===== config.mk =====
export PLATFORM = ihp-sg13g2
export DESIGN_NAME = pwm_core_flat
export DESIGN_NICKNAME = d
export VERILOG_FILES = /design/src/rtl/pwm_core_if.sv /design/src/rtl/pwm_core.sv /design/src/flat_wrapper.sv
export SDC_FILE = /design/constraint.sdc
export NUM_CORES = 1
export LEC_CHECK = 0
export ABC_CLOCK_PERIOD_IN_PS = 3670
export BUFFER_PORTS_ARGS = -buffer_cell sg13g2_buf_2
export CORE_MARGIN = 25
export CORE_UTILIZATION = 58
export CTS_CLUSTER_SIZE = 6
export DETAILED_ROUTE_END_ITERATION = 16
export HOLD_SLACK_MARGIN = 0.02
export PLACE_DENSITY_LB_ADDON = 0.2
export SLEW_MARGIN = 20
export SYNTH_ARGS = -nofsm -noshare
export SYNTH_HDL_FRONTEND = slang
export SYNTH_SLANG_ARGS = --single-unit

===== constraint.sdc =====
create_clock -name clk -period 3.67 [get_ports clk]
set_input_delay 0.367 -clock clk [delete_from_list [all_inputs] [get_ports clk]]
set_output_delay 0.367 -clock clk [all_outputs]
set_load 0.05 [all_outputs]

===== src/rtl/pwm_core_if.sv =====
// Bundles the control inputs and status outputs of pwm_core.
// The core connects through the slave modport and the driving side uses master.
interface pwm_core_if #(
  parameter int WIDTH = 16
);
  logic             en;
  logic             slow_clk;
  logic [WIDTH:0]   duty_in;
  logic             ovr_clr;
  logic             pwm_out;
  logic             period_start;
  logic             upd_ack;
  logic             overrun;
  logic [WIDTH:0]   duty_active;

  modport master (
    output en,
    output slow_clk,
    output duty_in,
    output ovr_clr,
    input  pwm_out,
    input  period_start,
    input  upd_ack,
    input  overrun,
    input  duty_active
  );

  modport slave (
    input  en,
    input  slow_clk,
    input  duty_in,
    input  ovr_clr,
    output pwm_out,
    output period_start,
    output upd_ack,
    output overrun,
    output duty_active
  );
endinterface


===== src/rtl/pwm_core.sv =====
// Fast-domain PWM generator. A new duty value is captured on each rising edge of the
// slow update clock and takes effect only at a period boundary, so pwm_out never glitches.
module pwm_core #(
  parameter int             WIDTH     = 16,
  parameter logic [WIDTH:0] DUTY_INIT = '0
) (
  input  logic       clk,
  input  logic       rst,
  pwm_core_if.slave  bus
);

  localparam logic [WIDTH-1:0] CNT_MAX   = '1;
  localparam logic [WIDTH:0]   DUTY_FULL = {1'b1, {WIDTH{1'b0}}};

  logic             s1_q, s1_d;
  logic             s2_q, s2_d;
  logic             s3_q, s3_d;
  logic [1:0]       arm_q, arm_d;
  logic [WIDTH-1:0] cnt_q, cnt_d;
  logic             pwm_q, pwm_d;
  logic             period_start_q, period_start_d;
  logic             upd_ack_q, upd_ack_d;
  logic             overrun_q, overrun_d;
  logic             pending_q, pending_d;
  logic [WIDTH:0]   duty_pending_q, duty_pending_d;
  logic [WIDTH:0]   duty_active_q, duty_active_d;

  logic             upd_edge;
  logic             wrap;
  logic             apply;
  logic             ovr_set;
  logic [WIDTH:0]   duty_sat;

  // The arm counter hides the spurious edge a slow_clk already high at reset would make.
  always_comb begin
    s1_d           = bus.slow_clk;
    s2_d           = s1_q;
    s3_d           = s2_q;
    arm_d          = (arm_q == 2'd3) ? arm_q : arm_q + 2'd1;
    upd_edge       = s2_q & ~s3_q & (arm_q == 2'd3);

    wrap           = (cnt_q == CNT_MAX);
    apply          = pending_q & (~bus.en | wrap);
    ovr_set        = upd_edge & pending_q & ~apply;
    duty_sat       = (bus.duty_in > DUTY_FULL) ? DUTY_FULL : bus.duty_in;

    cnt_d          = bus.en ? cnt_q + 1'b1 : '0;
    period_start_d = bus.en & wrap;
    pwm_d          = bus.en & ({1'b0, cnt_q} < duty_active_q);
    upd_ack_d      = apply;

    pending_d      = pending_q;
    duty_pending_d = duty_pending_q;
    duty_active_d  = duty_active_q;

    if (apply) begin
      duty_active_d = duty_pending_q;
      pending_d     = 1'b0;
    end
    // A capture in the apply cycle refills pending after the old value has moved on.
    if (upd_edge) begin
      duty_pending_d = duty_sat;
      pending_d      = 1'b1;
    end

    overrun_d      = ovr_set | (overrun_q & ~bus.ovr_clr);
  end

  always_ff @(posedge clk) begin
    if (rst) begin
      s1_q           <= 1'b0;
      s2_q           <= 1'b0;
      s3_q           <= 1'b0;
      arm_q          <= 2'd0;
      cnt_q          <= '0;
      pwm_q          <= 1'b0;
      period_start_q <= 1'b0;
      upd_ack_q      <= 1'b0;
      overrun_q      <= 1'b0;
      pending_q      <= 1'b0;
      duty_pending_q <= '0;
      duty_active_q  <= DUTY_INIT;
    end else begin
      s1_q           <= s1_d;
      s2_q           <= s2_d;
      s3_q           <= s3_d;
      arm_q          <= arm_d;
      cnt_q          <= cnt_d;
      pwm_q          <= pwm_d;
      period_start_q <= period_start_d;
      upd_ack_q      <= upd_ack_d;
      overrun_q      <= overrun_d;
      pending_q      <= pending_d;
      duty_pending_q <= duty_pending_d;
      duty_active_q  <= duty_active_d;
    end
  end

  assign bus.pwm_out      = pwm_q;
  assign bus.period_start = period_start_q;
  assign bus.upd_ack      = upd_ack_q;
  assign bus.overrun      = overrun_q;
  assign bus.duty_active  = duty_active_q;

endmodule


===== src/flat_wrapper.sv =====
// flat-port wrapper written by rule: the top's interface ports become plain ports
module pwm_core_flat 
#(
  parameter int             WIDTH     = 16,
  parameter logic [WIDTH:0] DUTY_INIT = '0
)
  (clk, rst, bus_en, bus_slow_clk, bus_duty_in, bus_ovr_clr, bus_pwm_out, bus_period_start, bus_upd_ack, bus_overrun, bus_duty_active);
  pwm_core_if #(.WIDTH(WIDTH)) bus_i ();
  input  logic clk;
  input  logic rst;
  input wire logic [$bits(bus_i.en)-1:0] bus_en;
  input wire logic [$bits(bus_i.slow_clk)-1:0] bus_slow_clk;
  input wire logic [$bits(bus_i.duty_in)-1:0] bus_duty_in;
  input wire logic [$bits(bus_i.ovr_clr)-1:0] bus_ovr_clr;
  output wire logic [$bits(bus_i.pwm_out)-1:0] bus_pwm_out;
  output wire logic [$bits(bus_i.period_start)-1:0] bus_period_start;
  output wire logic [$bits(bus_i.upd_ack)-1:0] bus_upd_ack;
  output wire logic [$bits(bus_i.overrun)-1:0] bus_overrun;
  output wire logic [$bits(bus_i.duty_active)-1:0] bus_duty_active;
  assign bus_i.en = bus_en;
  assign bus_i.slow_clk = bus_slow_clk;
  assign bus_i.duty_in = bus_duty_in;
  assign bus_i.ovr_clr = bus_ovr_clr;
  assign bus_pwm_out = bus_i.pwm_out;
  assign bus_period_start = bus_i.period_start;
  assign bus_upd_ack = bus_i.upd_ack;
  assign bus_overrun = bus_i.overrun;
  assign bus_duty_active = bus_i.duty_active;
  pwm_core #(.WIDTH(WIDTH), .DUTY_INIT(DUTY_INIT)) u_core (.clk(clk), .rst(rst), .bus(bus_i));
endmodule

==> results.json, run 1 <==
{
  "outcome": "finished, violations left",
  "violations": "max-fanout violations",
  "setup-tns-final_ps": 0,
  "cts_setup_buffers": 0,
  "hold_depth": 2,
  "fin_crit_sh_pct": 46.0,
  "drtIter0Drc": 212,
  "arrival_ps": 1880,
  "core_sq_mm": 0.0100,
  "hold_path_startpoint": "bus_slow_clk",
  "ctsHoldBuffers": 0,
  "min_to": "u_core.s1_q$_SDFF_PP0_",
  "grt_use_metal3_pct": 10.4,
  "required_ps": 3860,
  "finalClockSkew_ps": 5.12,
  "r2r-start": "u_core.cnt_q[0]$_SDFF_PP0_",
  "yosysMostFrequentCell": "dfrbpq_1",
  "dp.cells": 465,
  "cpMaxStageDelayCell": "and4_1",
  "slew_viol_final": 0,
  "period_minus_slack_ps": 1690,
  "rsz0062_at_grt": "no",
  "yosysTopAreaCellShare_pct": 48.1,
  "ir_drop_mv": 3.19,
  "synth_area_leaders": "dfrbpq_1 (48%), nand4_1 (7.5%), nand3b_1 (5.0%)",
  "drv_fanout": 1,
  "cts_tree": "done",
  "synthDistinctLibCells": 29,
  "top_usage_layer": "Metal2",
  "critPathMaxStageDelay_ps": 260,
  "dp_hpwl_mm": 8.74,
  "fp.dieW_microns": 153,
  "rrSetupSlack_ps": 1980,
  "seq_area_frac_synth_pct": 48.1,
  "antenna_found_initial": 0,
  "root_buffer": "buf_4",
  "p_leak_uw": 0.214,
  "grt_start_max_net_pins": 17,
  "post_cts_resized": 0,
  "clk-insertion-delay-late_ps": 330,
  "holdCritPathClass": "primary input to flip-flop",
  "p_per_area_mw_per_mm2": 203,
  "ant_nets": 0,
  "gp_congestion": 0.518,
  "path_cells": "and4_1 > and3_1 > and4_1 > buf_1 > buf_1 > or3_1 > nand4_1",
  "initial_core_util_pct": 61.1,
  "synth_common_cells": "dfrbpq_1 (60), nand4_1 (42), nor2_1 (28), nand2_1 (27), nand3b_1 (24)",
  "vias_per_cell": 6.03,
  "synth-seq-cells": 60,
  "cts_inserted_buffers": 17,
  "synth_cells": 358,
  "avgSynthCellArea_sq_um": 17.1,
  "worstPathMaxFanout": 8,
  "fin_cells": 486,
  "port_buffers": 42,
  "syn-cell-area_sq_mm": 0.00611,
  "tap_cells": 0,
  "gr-usage-metal4_pct": 0.0961,
  "synth_top_cell_by_area": "dfrbpq_1",
  "worstReg2RegEnd": "u_core.bus.duty_active[5]$_SDFFE_PP0P_",
  "setup-violations-final": 0,
  "cts_htree_levels": 4,
  "yosysWarnings": 1,
  "grt_pass1_wl_mm": 18.3,
  "maxCapViolations": 0,
  "final_net_count": 506,
  "dpl_cell_area_sq_mm": 0.00671,
  "io_pins": 43,
  "maxSlewHeadroom_pct": 84.4,
  "core.rowCount": 26,
  "ys.flop_type": "dfrbpq_1",
  "die_area_sq_mm": 0.0233,
  "end_kind": "flip-flop",
  "cp-start-kind": "flip-flop",
  "clk_path_buf_depth": 2,
  "hold_violations": 0,
  "die_y_microns": 153,
  "wire_per_inst_microns": 23.0,
  "fmax_ghz": 0.592,
  "design_area_sq_mm": 0.00712,
  "clock-sinks": 60,
  "crit_type": "flip-flop to flip-flop",
  "drc": 0,
  "grt_pass1_vias": 2972,
  "syn2layout_area_growth_pct": 16.4,
  "worstRegToRegCells": 7,
  "grt_use_total_pct": 6.80,
  "drive_above_1_share_pct": 12.3,
  "grt_use_metal2_pct": 17.5,
  "clk_pin_slew_ps": 30,
  "vias": 2929,
  "worstMarginPinSlew_ps": 391,
  "diodes": 0,
  "wl_mm": 11.2,
  "dr.pass1.iters": 5,
  "gr-total-overflow": 0
}
-- cell families (layout without fill, tap and decap cells) --
group / count (synthesis) / count (layout) / share of synthesized area (%)
simple gates: 203 / 203 / 33.3
flops: 60 / 60 / 48.1
buf+inv: 42 / 111 / 8.90
compound gates: 36 / 36 / 5.84
xor+xnor: 16 / 16 / 3.80
other cells: 1 / 60 / 0.119
-- through the flow --
step                      hold slack, ps  utilization, %  total power [uW]  worst slack, ps
after floorplan                      246               -               927             2360
after global placement               251            67.1               940             2070
after detailed placement             253            67.1               941             2010
after CTS                            171            71.2              1460             1990
after global routing                 149            71.2              1500             1840
final                                186            71.2              1450             1980
-- cells in the final DEF, fill, tap and decap left out, types with 6 or more instances in the layout --
| master | instances |
|---|---|
| nand4_1 | 42 |
| o21ai_1 | 8 |
| buf_1 | 33 |
| buf_8 | 16 |
| inv_1 | 18 |
| buf_2 | 42 |
| a22oi_1 | 11 |
| nor2_1 | 28 |
| nor4_1 | 6 |
| a21oi_1 | 15 |
| nor2b_1 | 13 |
| xnor2_1 | 8 |
| nand2b_1 | 10 |
| tiehi | 60 |
| or4_1 | 7 |
| nand3b_1 | 24 |
| or3_1 | 12 |
| xor2_1 | 8 |
| dfrbpq_1 | 60 |
| nand3_1 | 22 |
| nand2_1 | 27 |
-- worst max-delay path, delay by kind of cell (launching register included) --
kind	cells	cell delay [ps]
AND/OR/NAND/NOR	5	940
buffers and inverters	2	360
flip-flops	1	240
-- final cells by class --
class                   count  area [sq um]
clock buffers              17           392
flip-flops and latches     60          2940
tie cells                  60           435
inverters                  15          87.1
clock inverters             4          21.8
multi-input cells         255          2620
repair buffers             75           621
fillers                   477          2880
-- routing by layer --
metal	wire, microns	part of all wire (%)
Metal2	6040	54
Metal3	4790	43
Metal4	343	3.1
Metal5	0	0
-- worst max path at each step --
stage | start | end | slack [ps] | depth (start not counted)
floorplan | u_core.cnt_q[0]$_SDFF_PP0_ | u_core.bus.duty_active[15]$_SDFFE_PP0P_ | 2360 | 9
global placement | u_core.cnt_q[0]$_SDFF_PP0_ | u_core.bus.duty_active[5]$_SDFFE_PP0P_ | 2070 | 7
detailed placement | u_core.cnt_q[0]$_SDFF_PP0_ | u_core.bus.duty_active[2]$_SDFFE_PP0P_ | 2010 | 7
CTS | u_core.cnt_q[0]$_SDFF_PP0_ | u_core.bus.duty_active[2]$_SDFFE_PP0P_ | 1990 | 7
global route | u_core.cnt_q[0]$_SDFF_PP0_ | u_core.bus.duty_active[5]$_SDFFE_PP0P_ | 1840 | 7
finish | u_core.cnt_q[0]$_SDFF_PP0_ | u_core.bus.duty_active[5]$_SDFFE_PP0P_ | 1980 | 7
-- sequential cells by signal, indices dropped and copies added (netlist names) --
register	cells
u_core.bus.upd_ack	1
u_core.arm_q	2
u_core.s3_q	1
u_core.bus.period_start	1
u_core.cnt_q	16
u_core.bus.overrun	1
u_core.pending_q	1
u_core.s1_q	1
u_core.bus.pwm_out	1
u_core.bus.duty_active	17
u_core.s2_q	1
u_core.duty_pending_q	17
-- where the power goes --
part	switching (uW)	total [uW]	internal, uW
Combinational	28.1	41.1	13.0
Sequential	2.65	893	890
Clock	182	514	331
Total	213	1450	1230
Note: power is estimated with default switching activity, not from simulation.
==> run 2: changes to the inputs <==
ABC_CLOCK_PERIOD_IN_PS = 1500   (was 3670)
CORE_UTILIZATION = 53   (was 58)
clock period = 1.5 ns   (was 3.67 ns; I/O delays follow)
==> results.json, run 2 (same netlist as run 1, synthesis figures left out) <==
{
  "period_minus_slack_ps": 1360,
  "p_leak_uw": 0.277,
  "wl_mm": 11.6,
  "diodes": 0,
  "clk_path_buf_depth": 2,
  "nFillCells": 571,
  "grt_pass1_wl_mm": 19.5,
  "slew_viol_final": 0,
  "multiInputGateArea_sq_mm": 0.00262,
  "core_sq_mm": 0.0113,
  "p_per_area_mw_per_mm2": 480,
  "core.rowCount": 28,
  "rsz0062_at_grt": "no",
  "setup-violations-final": 0,
  "die_y_microns": 157,
  "cp-startpoint": "u_core.cnt_q[0]$_SDFF_PP0_",
  "cts_htree_levels": 4,
  "required_ps": 1700,
  "antenna_found_initial": 0,
  "layout_common_cells": "dfrbpq_1 (60), tiehi (60), buf_2 (45)",
  "gr-total-overflow": 0,
  "clock-sinks": 60,
  "r2r-start": "u_core.cnt_q[0]$_SDFF_PP0_",
  "p_total_uw": 3580,
  "end_kind": "flip-flop",
  "io_pins": 43,
  "port_buffers": 42,
  "whs_ps": 47.9,
  "outcome": "finished, violations left",
  "cp-start-kind": "flip-flop",
  "hold_path_startpoint": "bus_duty_in[16]",
  "violations": "max-fanout violations",
  "seqCellArea_sq_mm": 0.00294,
  "clk_pin_slew_ps": 30,
  "root_buffer": "buf_4",
  "finalClockSkew_ps": 4.19,
  "holdCritPathClass": "primary input to flip-flop",
  "finalWorstSetupSlack_ps": 135,
  "worstMarginPinSlew_ps": 224,
  "worstPathMaxFanout": 8,
  "vias": 2980,
  "die_area_sq_mm": 0.0248,
  "final_net_count": 531,
  "grt_use_total_pct": 7.00,
  "dp_hpwl_mm": 8.97,
  "crit_type": "flip-flop to flip-flop",
  "gp_congestion": 0.508,
  "setup-tns-final_ps": 0,
  "utilization_pct": 66.2,
  "drv_fanout": 1,
  "dr.pass1.iters": 4,
  "syn2layout_area_growth_pct": 22.2,
  "cts_tree": "done",
  "ir_drop_mv": 8.47,
  "clk-insertion-delay-late_ps": 330,
  "tap_cells": 0,
  "place_ws_ps": 136,
  "maxCapViolations": 0,
  "fp.dieW_microns": 157,
  "vias_per_cell": 5.83,
  "hold_violations": 0,
  "maxSlewHeadroom_pct": 91.1,
  "fmax_ghz": 0.733,
  "ant_nets": 0,
  "arrival_ps": 1570,
  "wire_per_inst_microns": 22.7,
  "cts_inserted_buffers": 17,
  "drc": 0,
  "grt_start_max_net_pins": 17,
  "drive_above_1_share_pct": 12.3,
  "grt_pass1_vias": 3086,
  "fin_crit_sh_pct": 91.0,
  "drtIter0Drc": 283,
  "initial_core_util_pct": 54.2
}
run 2: cell types whose count changed in the layout (fill, tap and decap cells not counted), sizes merged:
cell,previous run,this run
dlygate4sd3,0,18
buf,92,99
run 2: cell type report:
type / instances / share of cell area [%]
sequential: 60 / 39.3
multi-input combinational: 255 / 35.1
timing repair buffer: 100 / 13.0
tie: 60 / 5.83
clock buffer: 17 / 5.25
inverter: 15 / 1.17
clock inverter: 4 / 0.291
run 2: final timing paths:
kind	end	slack, ps	depth (start not counted)
max reg2reg	u_core.bus.duty_active[2]$_SDFFE_PP0P_	140	7
min	u_core.duty_pending_q[16]$_SDFFE_PP0P_	50	3
min reg2reg	u_core.s2_q$_SDFF_PP0_	260	1
max	u_core.bus.duty_active[2]$_SDFFE_PP0P_	140	7
run 2: per-stage QoR:
step | area (sq um) | std cells
2_1_floorplan | 6540 | 417
3_3_place_gp | 6760 | 472
5_1_grt | 7470 | 511
6_report | 7470 | 511
3_5_place_dp | 6760 | 472
4_1_cts | 7470 | 511
run 2: where the power goes:
group / switching, uW / total (uW) / internal (uW)
Combinational: 73.3 / 131 / 57.2
Sequential: 6.33 / 2180 / 2180
Clock: 458 / 1270 / 810
run 2: per-layer routing:
metal	global-route usage, %	wire [microns]
Metal4	0.132	382
Metal2	18.5	6270
Metal3	10.3	4970
Metal5	0	0
run 2: timing repair:
action	CTS	global route
resized for setup	0	1
setup buffers	0	0
hold endpoints to repair	18	0
endpoints found under the setup margin	0	1
hold buffers	18	0
run 2: critical path, cell delays in order, from the launching register on:
cell and delay [ps]:
dfrbpq_1 240, and4_1 180, and3_1 140, and4_1 180
buf_2 120, buf_1 170, or3_1 120, nand4_1 80
==> run 3: changes to the inputs <==
ABC_CLOCK_PERIOD_IN_PS = 1650   (was 1500)
CORE_UTILIZATION = 60   (was 53)
RECOVER_POWER = 50   (was unset)
clock period = 1.65 ns   (was 1.5 ns; I/O delays follow)
==> results.json, run 3 (same netlist as run 1, synthesis figures left out) <==
{
  "cp-start-kind": "flip-flop",
  "fmax_ghz": 0.685,
  "gr-total-overflow": 0,
  "outcome": "finished, violations left",
  "post_cts_resized": 0,
  "initial_core_util_pct": 62.0,
  "utilization_pct": 73.2,
  "core.rowCount": 26,
  "dp_hpwl_mm": 8.97,
  "rrSetupSlack_ps": 190,
  "grt_pass1_vias": 2997,
  "die_area_sq_mm": 0.0228,
  "io_pins": 43,
  "ir_drop_mv": 6.58,
  "cts_tree": "done",
  "slew_viol_final": 0,
  "holdCritPathClass": "primary input to flip-flop",
  "root_buffer": "buf_4",
  "worstMarginPinSlew_ps": 263,
  "ant_nets": 0,
  "finalClockSkew_ps": 3.48,
  "vias": 2937,
  "drv_fanout": 1,
  "diodes": 0,
  "clk_pin_slew_ps": 30,
  "grt_start_max_net_pins": 17,
  "drtIter0Drc": 178,
  "drive_above_1_share_pct": 7.63,
  "port_buffers": 42,
  "wire_per_inst_microns": 23.0,
  "grt_use_total_pct": 7.30,
  "violations": "max-fanout violations",
  "final_net_count": 518,
  "clk-insertion-delay-late_ps": 320,
  "whs_ps": 31.2,
  "fin_crit_sh_pct": 88.4,
  "p_leak_uw": 0.199,
  "maxSlewHeadroom_pct": 89.5,
  "crit_type": "flip-flop to flip-flop",
  "grt_pass1_wl_mm": 18.6,
  "period_minus_slack_ps": 1460,
  "die_y_microns": 151,
  "clock-sinks": 60,
  "rsz0062_at_grt": "no",
  "syn2layout_area_growth_pct": 18.0,
  "setup-tns-final_ps": 0,
  "p_total_uw": 3230,
  "worstPathMaxFanout": 8,
  "vias_per_cell": 5.90,
  "end_kind": "flip-flop",
  "clk_path_buf_depth": 2,
  "wl_mm": 11.4,
  "p_per_area_mw_per_mm2": 447,
  "hold_violations": 0,
  "layout_common_cells": "buf_1 (60), dfrbpq_1 (60), tiehi (60)",
  "required_ps": 1830,
  "antenna_found_initial": 0,
  "fp.dieW_microns": 151,
  "drc": 0,
  "dr.pass1.iters": 4,
  "maxCapViolations": 0,
  "setup-violations-final": 0,
  "arrival_ps": 1640,
  "core_sq_mm": 0.00986,
  "cts_inserted_buffers": 17,
  "cts_htree_levels": 4,
  "gp_congestion": 0.520,
  "tap_cells": 0
}
-- run 3: cell types whose count changed in the layout (fill, tap and decap cells not counted) --
| cell | previous run | this run |
|---|---|---|
| buf_2 | 45 | 21 |
| buf_1 | 37 | 60 |
| dlygate4sd3_1 | 18 | 6 |
| inv_1 | 18 | 19 |
| inv_4 | 1 | 0 |
-- run 3: repair_timing --
action,in CTS,in global routing
endpoints found under the hold margin,3,3
hold buffers,3,3
setup buffers,0,0
-- run 3: cell type report --
cell class                      count  area, sq um
Timing Repair Buffer               87          724
Tie cell                           60          435
Inverter                           15         81.6
Multi-Input combinational cell    255         2620
Clock buffer                       17          392
Fill cell                         476         2640
Sequential cell                    60         2940
Clock inverter                      4         21.8
-- run 3: per-layer routing --
| metal | vias up | track usage, % | wire length (microns) |
|---|---|---|---|
| Metal3 | 99 | 10.7 | 4850 |
| Metal1 | 1556 | - | - |
| Metal2 | 1282 | 19.5 | 6090 |
| Metal4 | 0 | 0 | 499 |
| Metal5 | - | 0 | 0 |
-- run 3: final timing paths --
kind	to	cells after the start	startpoint
hold / removal	u_core.duty_pending_q[2]$_SDFFE_PP0P_	3	bus_duty_in[2]
setup / recovery	u_core.bus.duty_active[0]$_SDFFE_PP0P_	7	u_core.cnt_q[0]$_SDFF_PP0_
hold reg to reg	u_core.s2_q$_SDFF_PP0_	1	u_core.s1_q$_SDFF_PP0_
setup reg to reg	u_core.bus.duty_active[0]$_SDFFE_PP0P_	7	u_core.cnt_q[0]$_SDFF_PP0_
-- run 3: metrics by stage --
stage	std cells	setup WS (ps)	instance area, sq um
2_1_floorplan	417	344	6540
3_3_place_gp	471	287	6750
3_5_place_dp	471	211	6750
4_1_cts	495	191	7210
5_1_grt	498	82.5	7220
6_report	498	191	7220
-- run 3: critical path: stages, from the launching register on --
cell	delay [ps]
dfrbpq_1	240
and4_1	200
and3_1	140
and4_1	180
buf_1	150
buf_1	180
or3_1	120
nand4_1	110
-- run 3: power by group --
| group | switching [uW] | internal (uW) |
|---|---|---|
| Combinational | 63.4 | 36.0 |
| Sequential | 5.96 | 1980 |
| Clock | 408 | 735 |
